[src/rtl/spi_pkg.sv]
// Shared constants and FSM encoding for the SPI arbiter and its round-robin picker.
package spi_pkg;

    localparam int NUM_REQ = 3;
    localparam int BYTE_W  = 8;
    localparam int IDX_W   = 2;

    typedef enum logic [1:0] {
        ST_IDLE  = 2'd0,
        ST_START = 2'd1,
        ST_WAIT  = 2'd2,
        ST_DONE  = 2'd3
    } state_t;

    // Successor of a requester index, wrapping after the last requester.
    function automatic logic [IDX_W-1:0] rr_next(input logic [IDX_W-1:0] idx);
        return (idx >= IDX_W'(NUM_REQ - 1)) ? '0 : idx + 1'b1;
    endfunction

endpackage

[src/rtl/rr_arbiter.sv]
// Combinational round-robin picker: first active request at or after ptr, wrapping.
module rr_arbiter
    import spi_pkg::*;
(
    input  logic [NUM_REQ-1:0] req,
    input  logic [IDX_W-1:0]   ptr,
    output logic               valid,
    output logic [IDX_W-1:0]   index
);

    logic [IDX_W-1:0] cand;

    always_comb begin
        valid = 1'b0;
        index = '0;
        cand  = ptr;
        for (int k = 0; k < NUM_REQ; k++) begin
            if (!valid && req[cand]) begin
                valid = 1'b1;
                index = cand;
            end
            cand = rr_next(cand);
        end
    end

endmodule

[src/rtl/spi_arbiter.sv]
// Shares one SPI master between three requesters: round-robin grant, held start pulse,
// completion on release of the selected chip select, abort on timeout.
//
// state    | meaning
// ---------+---------------------------------------------------------------
// ST_IDLE  | no transfer; grants a request when enable is high
// ST_START | m_start held high for START_HOLD cycles
// ST_WAIT  | waiting for the selected chip select to go low and return high
// ST_DONE  | one-cycle response pulse, then back to idle
module spi_arbiter
    import spi_pkg::*;
#(
    parameter int START_HOLD = 30,
    parameter int TIMEOUT    = 4096
) (
    input  logic                      clk,
    input  logic                      reset,
    input  logic                      enable,
    input  logic [NUM_REQ-1:0]        req,
    input  logic [NUM_REQ*BYTE_W-1:0] req_data,
    output logic [NUM_REQ-1:0]        gnt,
    output logic                      rsp_valid,
    output logic [IDX_W-1:0]          rsp_id,
    output logic [BYTE_W-1:0]         rsp_data,
    output logic                      rsp_err,
    output logic                      busy,
    output logic                      m_start,
    output logic                      m_en,
    output logic [IDX_W-1:0]          m_slaveselect,
    output logic [BYTE_W-1:0]         m_data_in,
    input  logic [BYTE_W-1:0]         m_data_out,
    input  logic [NUM_REQ-1:0]        m_cs_n
);

    localparam int HOLD_W = (START_HOLD > 1) ? $clog2(START_HOLD) : 1;
    localparam int TMO_W  = (TIMEOUT > 1) ? $clog2(TIMEOUT) : 1;
    localparam logic [HOLD_W-1:0] HOLD_LOAD = HOLD_W'(START_HOLD - 1);
    localparam logic [TMO_W-1:0]  TMO_LOAD  = TMO_W'(TIMEOUT - 1);

    state_t              state;
    logic [IDX_W-1:0]    ptr;
    logic [IDX_W-1:0]    cur_idx;
    logic [HOLD_W-1:0]   hold_cnt;
    logic [TMO_W-1:0]    tmo_cnt;
    logic                seen_low;

    logic                arb_valid;
    logic [IDX_W-1:0]    arb_idx;
    logic [BYTE_W-1:0]   sel_byte;
    logic                cs_sel;

    rr_arbiter u_rr (
        .req   (req),
        .ptr   (ptr),
        .valid (arb_valid),
        .index (arb_idx)
    );

    always_comb begin
        sel_byte = req_data[BYTE_W-1:0];
        case (arb_idx)
            2'd1:    sel_byte = req_data[2*BYTE_W-1:BYTE_W];
            2'd2:    sel_byte = req_data[3*BYTE_W-1:2*BYTE_W];
            default: sel_byte = req_data[BYTE_W-1:0];
        endcase
    end

    assign cs_sel = m_cs_n[cur_idx];
    assign m_en   = enable;

    // Timers count down from their load value; reaching zero is the terminal event.
    always_ff @(posedge clk or posedge reset) begin
        if (reset) begin
            state         <= ST_IDLE;
            ptr           <= '0;
            cur_idx       <= '0;
            hold_cnt      <= '0;
            tmo_cnt       <= '0;
            seen_low      <= 1'b0;
            gnt           <= '0;
            rsp_valid     <= 1'b0;
            rsp_id        <= '0;
            rsp_data      <= '0;
            rsp_err       <= 1'b0;
            busy          <= 1'b0;
            m_start       <= 1'b0;
            m_slaveselect <= '0;
            m_data_in     <= '0;
        end else begin
            gnt       <= '0;
            rsp_valid <= 1'b0;
            case (state)
                ST_IDLE: begin
                    if (enable && arb_valid) begin
                        state         <= ST_START;
                        cur_idx       <= arb_idx;
                        ptr           <= rr_next(arb_idx);
                        gnt           <= NUM_REQ'(1) << arb_idx;
                        m_slaveselect <= arb_idx;
                        m_data_in     <= sel_byte;
                        m_start       <= 1'b1;
                        busy          <= 1'b1;
                        seen_low      <= 1'b0;
                        hold_cnt      <= HOLD_LOAD;
                        tmo_cnt       <= TMO_LOAD;
                    end
                end
                ST_START: begin
                    if (!cs_sel) begin
                        seen_low <= 1'b1;
                    end
                    if (tmo_cnt == '0) begin
                        state     <= ST_DONE;
                        m_start   <= 1'b0;
                        rsp_valid <= 1'b1;
                        rsp_id    <= cur_idx;
                        rsp_data  <= '0;
                        rsp_err   <= 1'b1;
                    end else begin
                        tmo_cnt <= tmo_cnt - 1'b1;
                        if (hold_cnt == '0) begin
                            state   <= ST_WAIT;
                            m_start <= 1'b0;
                        end else begin
                            hold_cnt <= hold_cnt - 1'b1;
                        end
                    end
                end
                ST_WAIT: begin
                    if (!cs_sel) begin
                        seen_low <= 1'b1;
                    end
                    // A completion seen on the final cycle wins over the abort.
                    if (seen_low && cs_sel) begin
                        state     <= ST_DONE;
                        rsp_valid <= 1'b1;
                        rsp_id    <= cur_idx;
                        rsp_data  <= m_data_out;
                        rsp_err   <= 1'b0;
                    end else if (tmo_cnt == '0) begin
                        state     <= ST_DONE;
                        rsp_valid <= 1'b1;
                        rsp_id    <= cur_idx;
                        rsp_data  <= '0;
                        rsp_err   <= 1'b1;
                    end else begin
                        tmo_cnt <= tmo_cnt - 1'b1;
                    end
                end
                ST_DONE: begin
                    state         <= ST_IDLE;
                    busy          <= 1'b0;
                    m_slaveselect <= '0;
                    m_data_in     <= '0;
                end
                default: begin
                    state <= ST_IDLE;
                end
            endcase
        end
    end

endmodule
[config.mk]
export PLATFORM = ihp-sg13g2
export DESIGN_NAME = spi_arbiter
export DESIGN_NICKNAME = d
export VERILOG_FILES = /design/src/rtl/spi_pkg.sv /design/src/rtl/rr_arbiter.sv /design/src/rtl/spi_arbiter.sv
export SDC_FILE = /design/constraint.sdc
export NUM_CORES = 1
export LEC_CHECK = 0
export ABC_AREA = 1
export BUFFER_PORTS_ARGS = -buffer_cell sg13g2_buf_2
export CORE_MARGIN = 25
export CORE_UTILIZATION = 49
export CTS_CLUSTER_SIZE = 4
export DETAILED_ROUTE_END_ITERATION = 10
export HOLD_SLACK_MARGIN = 0.08
export PLACE_DENSITY = 0.88
export SLEW_MARGIN = 10
export SYNTH_ARGS = -nofsm -noshare
export SYNTH_HDL_FRONTEND = slang
export SYNTH_SLANG_ARGS = --single-unit
[constraint.sdc]
create_clock -name clk -period 1.4 [get_ports clk]
set_clock_uncertainty 0.2 [all_clocks]
set_input_delay 0.14 -clock clk [delete_from_list [all_inputs] [get_ports clk]]
set_output_delay 0.14 -clock clk [all_outputs]
set_load 0.05 [all_outputs]
# Word level (Yosys, flattened, before mapping)

Cells that the tools add are included.

Register bits: 51
Output and inout bits: 28
Bits of input ports: 41
Logic and storage cells: 120

Mux-type cells: 58
Reduce and logical (&&, ||, !) cells: 22
$add $sub $neg: 5
Shift-type cells: 1
Equality and inequality tests: 12
$lt $le $gt $ge: 7

Operators with widths:

| kind                  | number |
|---|---|
| $pmux 8 s2            | 3 |
| $mux 12               | 3 |
| $pmux 12 s3           | 1 |
| $mux 2                | 14 |
| $mux 8                | 3 |
| $mux 1                | 16 |
| $mux 5                | 3 |
| $logic_not 12->1      | 1 |
| $lt 2x3->1 const B    | 4 |
| $reduce_and 3->1      | 4 |
| $sub 12x1->12 const B | 1 |
| $ne 2x2->1 const B    | 5 |
| $pmux 1 s2            | 5 |
| $pmux 5 s2            | 1 |
| $bmux 1 s2            | 4 |
| $pmux 2 s2            | 2 |
| $pmux 2 s4            | 1 |
| $reduce_bool 2->1     | 4 |
| $add 2x1->2 const B   | 3 |
| $eq 2x2->1 const B    | 3 |
| $ge 2x2->1 const B    | 3 |
| $mux 3                | 2 |
| $ne 3x3->1 const B    | 2 |
| $logic_not 5->1       | 1 |
| 10 further kinds      | 16 |

# Logic depth before layout (Yosys ltp)

Gate-level depths: netlist (run 1).

Depth in word-level cells: 13
Gate-level depth with buffers: 13
Gate-level depth less buffers: 12

# Cells and area by module

Synthesis (run 1) repeated with hierarchy kept, for this count alone.

Cell total of the unflattened synthesis: 336
Area total of the unflattened synthesis: 4851.5 µm²

By module, submodules not included:

| module      | cells each | sequential area each (µm²) | times used | area an instance (µm²) |
|---|---|---|---|---|
| spi_arbiter | 307        | 2498.4                     | 1          | 4604.7 |
| rr_arbiter  | 29         | 0.0                        | 1          | 246.8 |

# Least setup slack after synthesis (run 1)

OpenSTA, ideal clock, no wires.

Path kind: register to register
Start: register tmo_cnt[0]
End: register tmo_cnt[0]
Buffers on the path: 1
Path slack: -0.115 ns
Library setup time: 0.119 ns
Required time: 1.081 ns
Arrival time: 1.196 ns
Clock period less this slack: 1.515 ns
Stages on the path, launching flop included: 10
Cells stage by stage: dfrbpq_1 > nor2_2 > nand4_1 > nor3_2 > nand4_1 > nand2_1 > nand2_2 > buf_4 > nand3_1 > nand2_1

Cells in the longest elaborated chain, start to end: 4
Elaborated cells on any way between the ends: 5
Classes of those cells: add/sub: 1; mux: 3; reduce/logical: 1

Ends and longest elaborated chain:

| what                                              | line                                   | text |
|---|---|---|
| from (decl)                                       | spi_arbiter.sv:44                      | `logic [TMO_W-1:0] tmo_cnt;` |
| from (signal assigned)                            | spi_arbiter.sv:120                     | `tmo_cnt <= tmo_cnt - 1'b1;` |
| from (signal assigned)                            | spi_arbiter.sv:147                     | `tmo_cnt <= tmo_cnt - 1'b1;` |
| $sub 12x1->12 or $logic_not 12->1 (tied branches) | -                                      |  |
| $mux 12 (*)                                       | spi_arbiter.sv:112, spi_arbiter.sv:140 |  |
| $mux 12                                           | spi_arbiter.sv:134                     | `if (seen_low && cs_sel) begin` |
| $pmux 12 s3 (*)                                   | spi_arbiter.sv:92                      | `case (state)` |

Mark *: on every way between the ends. The rest lies on a longest branch, timed or not. The select of a mux whose other input is x is not followed.
A chain may end at the register's enable or synchronous reset.

# Worst setup path in the final report (run 1)

Start: register ptr[1]
End: register m_data_in[0]

Cells in the longest elaborated chain, start to end: 13
Elaborated cells on any way between the ends: 30
Classes of those cells: add/sub: 2; order compare: 2; eq/ne: 3; mux: 17; reduce/logical: 6

Ends and longest elaborated chain:

| what                                                 | line               | text |
|---|---|---|
| from (decl)                                          | spi_arbiter.sv:41  | `logic [IDX_W-1:0] ptr;` |
| from (signal assigned)                               | spi_arbiter.sv:97  | `ptr <= rr_next(arb_idx);` |
| branches (longest 13 deep; another with $add 2x1->2) | -                  |  |
| to (signal assigned)                                 | spi_arbiter.sv:100 | `m_data_in <= sel_byte;` |
| to (decl)                                            | spi_arbiter.sv:30  | `output logic [BYTE_W-1:0] m_data_in,` |

Several ways; the timed one is not identified. The select of a mux whose other input is x is not followed.

==> metrics.md, run 1 <==
| Metric | Value |
|---|---|
| Root buf cell | buf_4 |
| Ratio of cells with drive above 1 in the final layout | just over 30% |
| Post-synthesis cell type count | 22 |
| Mux contribution to synthesized area | 0% |
| Top post-synthesis cells by count | nand2_1 (116), nand3_1 (51), dfrbpq_1 (50), inv_1 (46), nor2_1 (25) |
| Area share of the largest cell type after synthesis | between 50% and 60% |
| Final setup viols | 50 |
| Crit path required time | roughly 1.3 ns |
| Simple-Gate Fraction of Synth Area | between 30% and 40% |
| Cell area power density | around 1000 mW/mm2 |
| Seq/Total Area, Yosys | between 50% and 60% |
| Crit path max fanout | 6 |
| Final worst path period need | approximately 1.7 ns |
| Tap cell count | 0 |
| Post-Syn Area per Cell | between 10 and 15 um2 |
| Max Cap Violations | 0 |
| Vias in the first global route | roughly 3100 |
| Static leakage | 203 nW |
| Netlist Area Pre-Place | around 0.0049 mm2 |
| H-tree levels | 3 |
| DRC Markers | 0 |
| Compound-gate portion of the synthesized area | approximately 6.0% |
| Unrepaired setup endpoints after global routing | yes |
| Gr usage total | 8.97% |
| Final worst slack | -0.316 ns |
| CTS clk-pin slew, worst paths | about 0.050 ns |
| GPL Wtd Cong | approximately 0.55 |
| Mapped Cells | approximately 360 |
| TNS Setup | -9.58 ns |
| Initial core utilization | 52.1% |
| Critical path arrival | about 1.6 ns |
| Hold WC Path Type | flop to flop |
| Largest family of logic cells by synthesized area | simple AND/OR/NAND/NOR gates |
| Final hold vios | 0 |
| Hpwl dp | just over 9000 um |
| Grt total ovfl | 0 |
| Clock sink count | 50 |
| Die height | 150 um |
| Layout net count | ~600 |
| Peak supply drop | ~8.6 mV |
| Slew HR | around nine tenths |
| Biggest area consumer among synthesized cells | dfrbpq_1 |
| Yosys warns | 1 |
| Core area | slightly above 0.009 mm2 |
| Crit path kind | flop to flop |
| Largest net degree at the start of global routing | 9 |
| Routed length per instance | about 32 um |
| First-pass GRT wire length | around 22000 um |
| CTS tree | done |
| Die outline area | around 0.022 mm2 |
| CTS Buffer Depth | 2 |
| Die Wd | 150 um |
| Max-fanout violation count | 0 |
| # rows | 25 |
| Part of the cycle the worst path needs | 123% |
| DR iter-0 viols | 555 |
| Final core occ | 77.7% |
| Max-slew violations | 0 |
| Vias per inst | 6.56 |
| XOR/XNOR Fraction of Synth Area | 0.298% |
| I/O pin count | 69 |
| P&R area growth vs syn | 49.0% |
| Drt first pass iters | 5 |
| Post-route antenna net violation count | 0 |
| Violated checks | negative setup slack |
| TritonCTS Buffers | 9 |
| Synth top area cells | dfrbpq_1 (50%), nand2_1 (17%), nand3_1 (9.5%) |
| Clk Latency, worst-skew pair | 0.24 ns |
| Initial antenna violation count | 0 |
| Top_reg_cell synth | dfrbpq_1 |
| Max Fclk | 583 MHz |
| Port buffer count | 68 |
| Status | complete, but fails checks |
| Vias after detailed routing | 3665 |
| Ant. Diodes | 0 |
| Top-count cell post-synth | nand2_1 |
| Worst Max-Slew Pin Slew | 0.241 ns |
| Worst Setup End Kind | flop |
| Post-Syn Nets | roughly 400 |
| Critical Path Start Type | flop |
| Synth Register Bits | 50 |
| Total wire length | 17900 um |
-- path summary, 6_finish.rpt --
path                       startpoint      endpoint  slack [ns]  cells after the start
max                            ptr[1]  m_data_in[0]       -0.32                     13
min                           m_start       m_start         0.1                      2
max reg2reg                    ptr[1]  m_data_in[0]       -0.32                     13
min reg2reg                   m_start       m_start         0.1                      2
max in group asynchronous       reset  m_data_in[3]        0.26                      5
min in group asynchronous       reset      state[1]        0.36                      3
-- routing by layer --
layer   vias to the layer above  routed length (um)  part of all wire [%]  GRT usage (%)
Metal3                      385                6160                    34           11.2
Metal4                        8                2940                    16          0.645
Metal1                     1570                   -                     -              -
Metal5                        -                  19                  0.11              0
Metal2                     1702                8770                    49           25.9
-- what timing repair did --
item	CTS	global route
pin swaps	17	25
setup buffers	10	12
endpoints found under the setup margin	44	49
endpoints found under the hold margin	21	0
resized for setup	21	46
hold buffers	36	0
-- where the power goes --
group	internal [mW]	total [mW]	switching, mW
registers	2.80	3.08	0.282
clock network	0.251	0.614	0.363
logic	1.26	3.37	2.11
-- final cells by class --
| cell class | count | area [um2] |
|---|---|---|
| multi-input combinational | 250 | 2240 |
| sequential | 50 | 2450 |
| inverter | 46 | 281 |
| timing repair buffer | 198 | 2120 |
| fill | 346 | 2090 |
| clock inverter | 6 | 32.7 |
| clock buffer | 9 | 131 |
-- cells in the final DEF, fill, tap and decap left out --
cell            n
nand4_1         3
nor2_2         13
nand2b_1        2
buf_1          62
nor2b_1         3
inv_1          45
nor4_2          1
dlygate4sd3_1  35
and3_1          2
o21ai_1        19
nor2b_2         4
nand3_1        51
xnor2_1         1
a21oi_1         4
a21oi_2         2
nor3_1          4
dfrbpq_2        3
buf_2          89
nand2_1        89
buf_16          1
nor2_1         15
or3_1           1
buf_4          10
nand2_2        30
inv_4           2
inv_8           1
inv_2           4
nor3_2          1
dlygate4sd2_1   1
a21o_1          5
buf_8           9
dfrbpq_1       47
-- stage by stage --
stage / hold slack [ns] / worst slack, ns / power [mW] / instance area (um2) / std cells
3_3_place_gp: 0.0778 / -0.0583 / 5.62 / 6050 / 487
3_5_place_dp: 0.0812 / -0.119 / 5.75 / 6050 / 487
5_1_grt: 0.113 / -0.371 / 7.38 / 7260 / 559
2_1_floorplan: 0.0503 / -0.108 / 4.75 / 4900 / 356
6_report: 0.0953 / -0.316 / 7.07 / 7260 / 559
4_1_cts: 0.0957 / -0.0830 / 6.52 / 6970 / 548
-- logic make-up after synthesis --
group                  after synthesis
AO/OA/AOI/OAI                       30
buffers and inverters               56
flip-flops                          50
XOR/XNOR                             1
AND/OR/NAND/NOR                    219
-- sequential cells by signal (all words and copies together), names as in the netlist, 2 cells and up --
signal         count
tmo_cnt           12
m_data_in          8
rsp_data           8
hold_cnt           5
gnt                3
m_slaveselect      2
ptr                2
rsp_id             2
state              2
-- worst max-delay path: stages, from the launching register on --
cell and delay (ns):
dfrbpq_2 0.24, nor2_2 0.09, nand2_1 0.06, nand2_1 0.07, nor2_2 0.11, buf_1 0.13, nand2_1 0.08, nor2_2 0.11
nand2_1 0.10, nand2_2 0.12, nand2_1 0.08, nand2_1 0.07, nand2_1 0.09, nand3_1 0.06
Power figures use the tool's default switching activity.
==> run 2: changes to the inputs <==
CELL_PAD_IN_SITES_DETAIL_PLACEMENT = 0   (was unset)
CELL_PAD_IN_SITES_GLOBAL_PLACEMENT = 2   (was unset)
CORE_UTILIZATION = 30   (was 49)
PLACE_DENSITY = 0.87   (was 0.88)
==> run 2 against run 1 <==
Net effect:
- the flow still finishes with violations (negative setup slack)
- sequential cell count did not move
- combinational power shrank 9.2%
- sequential share of layout area decreased by 0.093 points
- first-iteration DRC count decreased by 77%
- clock power is 6.5% lower
- sequential power decreased by 1%
- setup slack improved by 0.23 ns
- via count down 21%
- critical path depth unchanged
==> metrics.md, run 2 (same netlist as run 1, synthesis figures left out) <==
| Metric | Value |
|---|---|
| Crit path max fanout | 6 |
| Total internal power | 4.33 mW |
| Detail Route Metal4 WL | about 310 um |
| Vias per inst | between 5 and 6 |
| Non-filler cells, final | about 570 |
| Hold WC Path Type | flop to flop |
| Crit path required time | 1.31 ns |
| Vias after detailed routing | 2910 |
| Total wire length | around 12000 um |
| Post-route antenna net violation count | 0 |
| CTS tree | done |
| Critical Path Start Type | flop |
| Final worst slack | -0.0854 ns |
| Core area | approximately 0.016 mm2 |
| Grt total ovfl | 0 |
| Vias in the first global route | between 3000 and 4000 |
| Top Registers | tmo_cnt x12, m_data_in x8, rsp_data x8 |
| Part of the cycle the worst path needs | 106% |
| TritonCTS Buffers | 9 |
| Die height | approximately 180 um |
| Static leakage | 581 nW |
| Largest net degree at the start of global routing | 9 |
| Max-fanout violation count | 0 |
| Max reg flops | 12 |
| First-pass GRT wire length | between 15000 and 20000 um |
| Cell area power density | about 920 mW/mm2 |
| Critical path arrival | approximately 1.4 ns |
| Max-slew violations | 0 |
| CTS clk-pin slew, worst paths | roughly 0.050 ns |
| Initial antenna violation count | 0 |
| Post-placement cell area | just over 0.006 mm2 |
| DP Cell Count | between 400 and 500 |
| Hpwl dp | about 8900 um |
| Final core occ | 46.1% |
| Final setup viols | 40 |
| Worst Setup End Kind | flop |
| DR iter-0 viols | around 130 |
| Clock sink count | 50 |
| Initial core utilization | between 30 and 40% |
| Sw Ratio | 35.1% |
| NetSw | approximately 2.3 mW |
| Final hold vios | 0 |
| I/O pin count | a little under 70 |
| Combinational share of power | a little under half |
| Drt first pass iters | 4 |
| P&R area growth vs syn | 49.6% |
| Gr usage total | under 10% |
| DRC Markers | 0 |
| Commonest non-fill, non-tap cell in the layout | nand2_1 |
| Final worst path period need | roughly 1.5 ns |
| Max Cap Violations | 0 |
| H-tree levels | 3 |
| Crit path kind | flop to flop |
| Ant. Diodes | 0 |
| Worst hold margin | between 0.09 and 0.1 ns |
| Worst Max-Slew Pin Slew | about 0.24 ns |
| # rows | 33 |
| Commonest non-fill, non-tap cells in the layout | nand2_1 (98), buf_2 (84), buf_1 (72), nand3_1 (51), dfrbpq_1 (46) |
| Clk Latency, worst-skew pair | approximately 0.23 ns |
| Tap cell count | 0 |
| Register share of total power | 45.5% |
| Status | complete, but fails checks |
| CTS Buffer Depth | 2 |
| GPL Wtd Cong | about 0.56 |
| Clock power frac | between 8 and 9% |
| Unrepaired setup endpoints after global routing | yes |
| Violated checks | negative setup slack |
| TNS Setup | -1.57 ns |
| Ratio of cells with drive above 1 in the final layout | 28.2% |
| Root buf cell | buf_4 |
| Slew HR | ~91% |
| Layout net count | ~610 |
| Design Area, Final | 0.00728 mm2 |
| Routed length per instance | about 21 um |
| Die outline area | 0.0315 mm2 |
| Die Wd | 177 um |
| Wire length on Metal2 | 6340 um |
| Register bank with the most flops | tmo_cnt |
| Peak supply drop | 11.1 mV |
| Max Fclk | about 670 MHz |
| Port buffer count | just under 70 |
| Metal3 wire len | about 5300 um |
## run 2: cell types whose count changed in the layout (fill, tap and decap cells not counted), moves of 2 or more
cell     delta
nor2b_2     -3
buf_2       -5
nor2b_1     +3
inv_2       +4
buf_4       +3
nand2_1     +9
nand2_2     -9
buf_1      +10
buf_8       +3
inv_4       -2
## run 2: metal layers
layer,global-route usage [%],share of wire (%)
Metal2,12.7,53
Metal3,8.69,45
Metal4,0,2.6
Metal5,0,0
## run 2: worst max-delay path, cell delays in order, from the launching register on
cell and delay (ns):
dfrbpq_2 0.21, buf_1 0.08, nand2_1 0.05, buf_1 0.08, nand3_1 0.14, buf_1 0.10
nand2_1 0.04, nor2b_1 0.03, nor2_1 0.08, nand2_2 0.13, nand2_2 0.06, nand2_1 0.07
nand2_1 0.04, nand3_1 0.07
## run 2: final cells by class
type / count / area (um2)
multi-input cells: 250 / 2200
clock buffers: 9 / 131
inverters: 46 / 265
fillers: 962 / 8520
clock inverters: 6 / 32.7
repair buffers: 207 / 2200
flip-flops and latches: 50 / 2460
## run 2: what timing repair did
item,in CTS,in global routing
hold buffers,35,0
resized for setup,18,37
endpoints found under the hold margin,22,0
setup buffers,14,8
endpoints found under the setup margin,44,50
pin swaps,7,14
## run 2: power by group through the flow
stage                     clock [mW]  sequential (mW)  combinational [mW]
after floorplan                    0             3.51                1.24
after global placement             0             3.04                2.71
after detailed placement           0             3.04                2.74
after CTS                      0.592             3.03                2.91
after global routing           0.640             3.09                3.41
final                          0.574             3.04                3.06
## run 2: path summary, 6_finish.rpt
path	startpoint	to	slack, ns	depth (start not counted)
max	ptr[1]	m_data_in[2]	-0.09	13
min	rsp_data[5]	rsp_data[5]	0.09	2
max reg2reg	ptr[1]	m_data_in[2]	-0.09	13
min reg2reg	rsp_data[5]	rsp_data[5]	0.09	2
max in group asynchronous	reset	tmo_cnt[2]	0.31	5
min in group asynchronous	reset	m_data_in[4]	0.35	3
## run 2: metrics by stage
step                      total power [mW]  setup WS [ns]
after detailed placement              5.79        -0.0915
final                                 6.67        -0.0854
after floorplan                       4.75         -0.108
after global routing                  7.13         -0.215
after global placement                5.75         -0.106
after CTS                             6.54        -0.0428
==> run 3: changes to the inputs <==
SKIP_CTS_REPAIR_TIMING = 1   (was unset)
==> run 3 against run 2 <==
Net effect:
- the run still ends with negative setup slack unresolved
- via count is 2.3% lower
- total power is 0.65% lower
- critical path depth is 3 lower
- clock power hardly changed
- cell count is 2.3% lower
- count of clock-buffer cells in the layout stayed put
- sequential cell count stayed put
- final area is 1.7% lower
- critical path type unchanged
==> metrics.md, run 3 (same netlist as run 1, synthesis figures left out) <==
| Metric | Value |
|---|---|
| Final worst slack | -0.0809 ns |
| Post-placement cell area | ~0.0061 mm2 |
| Worst Setup End Kind | flop |
| R2R Path Start | ptr[1] |
| Critical path arrival | roughly 1.4 ns |
| Max reg flops | 12 |
| Hpwl dp | approximately 9000 um |
| Total wire length | between 10000 and 15000 um |
| Worst Setup SP | ptr[1] |
| Tap cell count | 0 |
| Die Wd | ~180 um |
| Core area | ~0.016 mm2 |
| Ant. Diodes | 0 |
| Ratio of cells with drive above 1 in the final layout | about 28% |
| Post-route antenna net violation count | 0 |
| I/O pin count | 69 |
| DR iter-0 viols | 115 |
| Design Area, Final | approximately 0.0072 mm2 |
| Max-fanout violation count | 0 |
| Largest net degree at the start of global routing | 9 |
| Violated checks | negative setup slack |
| Area of the multi-input gates | about 0.0022 mm2 |
| Clk Latency, worst-skew pair | 0.24 ns |
| Grt total ovfl | 0 |
| DP Cell Count | ~500 |
| Layout net count | between 500 and 600 |
| TritonCTS Buffers | 9 |
| First-pass GRT wire length | 17300 um |
| Crit path max fanout | 7 |
| Part of the cycle the worst path needs | 106% |
| Storage cell area | 0.00246 mm2 |
| Max Cap Violations | 0 |
| Drt first pass iters | 4 |
| Peak supply drop | 24.5 mV |
| # rows | 33 |
| CTS Buffer Depth | 2 |
| Crit path kind | flop to flop |
| Gr usage total | 4.80% |
| Die height | 177 um |
| Initial core utilization | approximately 31% |
| Max Fclk | about 680 MHz |
| Clock sink count | 50 |
| Worst hold margin | 0.0722 ns |
| CTS tree | done |
| Port buffer count | just under 70 |
| Status | complete, but fails checks |
| Vias after detailed routing | roughly 2800 |
| Commonest non-fill, non-tap cells in the layout | nand2_1 (92), buf_2 (80), buf_1 (64), nand3_1 (51), dfrbpq_1 (46) |
| DRC Markers | 0 |
| Register bank with the most flops | tmo_cnt |
| GPL Wtd Cong | 0.558 |
| Slew HR | around 90% |
| Pwr Total | 6.63 mW |
| Root buf cell | buf_4 |
| Vias per inst | slightly above 5 |
| Commonest non-fill, non-tap cell in the layout | nand2_1 |
| Cell area power density | between 900 and 1000 mW/mm2 |
| Die outline area | around 0.031 mm2 |
| Non-filler cells, final | between 500 and 600 |
| P&R area growth vs syn | 47.0% |
| Initial antenna violation count | 0 |
| Critical Path Start Type | flop |
| Worst R2R Setup Slack | -0.08 ns |
| Final hold vios | 0 |
| Max-slew violations | 0 |
| Crit path required time | between 1 and 1.5 ns |
| Fill cells | ~970 |
| Final setup viols | 28 |
| Unrepaired setup endpoints after global routing | yes |
| Vias in the first global route | 2840 |
| Hold WC Path Type | input pin to flop |
| Routed length per instance | 21.5 um |
| Worst Max-Slew Pin Slew | between 0.2 and 0.25 ns |
| Worst Setup Slack post-DPL | -0.0915 ns |
| Top Registers | tmo_cnt x12, m_data_in x8, rsp_data x8 |
| H-tree levels | 3 |
| Hold_sp | m_cs_n[0] |
| Static leakage | 588 nW |
| CTS clk-pin slew, worst paths | 0.05 ns |
| Final worst path period need | 1.48 ns |
run 3: path summary, 6_finish.rpt:
path,end,cells after the start
max in group asynchronous,tmo_cnt[2],5
hold reg to reg,rsp_data[5],2
hold / removal,seen_low,7
min in group asynchronous,m_data_in[4],3
setup reg to reg,m_data_in[6],10
setup / recovery,m_data_in[6],10
run 3: metal layers:
| layer | vias up | routed length, um | part of all wire (%) | GRT usage [%] |
|---|---|---|---|---|
| Metal1 | 1561 | - | - | - |
| Metal2 | 1247 | 6450 | 54 | 10.9 |
| Metal3 | 36 | 5250 | 44 | 8.57 |
| Metal4 | 0 | 249 | 2.1 | 0 |
| Metal5 | - | 0 | 0 | 0 |
run 3: layout make-up:
| cell class | count | share of cell area (%) |
|---|---|---|
| clock buffers | 9 | 1.83 |
| inverters | 46 | 3.73 |
| repair buffers | 194 | 28.8 |
| multi-input cells | 250 | 30.9 |
| clock inverters | 6 | 0.456 |
| flip-flops and latches | 50 | 34.3 |
run 3: through the flow:
step,util (%),setup TNS (ns)
2_1_floorplan,-,-2.54
3_3_place_gp,38.9,-1.16
3_5_place_dp,38.9,-2.41
4_1_cts,39.9,-3.13
5_1_grt,45.3,-6.57
6_report,45.3,-1.35
run 3: critical path, cell delays in order, from the launching register on:
cell and delay (ns):
dfrbpq_2 0.22, nor2_2 0.12, nand2_2 0.07, nor2b_2 0.10, nand3_1 0.05, nand3_1 0.14
buf_4 0.14, nor2_2 0.10, buf_8 0.10, nand3_1 0.07, nand3_1 0.05
run 3: power breakdown:
group / internal [mW] / switching (mW) / total, mW
registers: 2.80 / 0.240 / 3.04
clock network: 0.250 / 0.322 / 0.572
logic: 1.25 / 1.76 / 3.01
total: 4.30 / 2.33 / 6.63
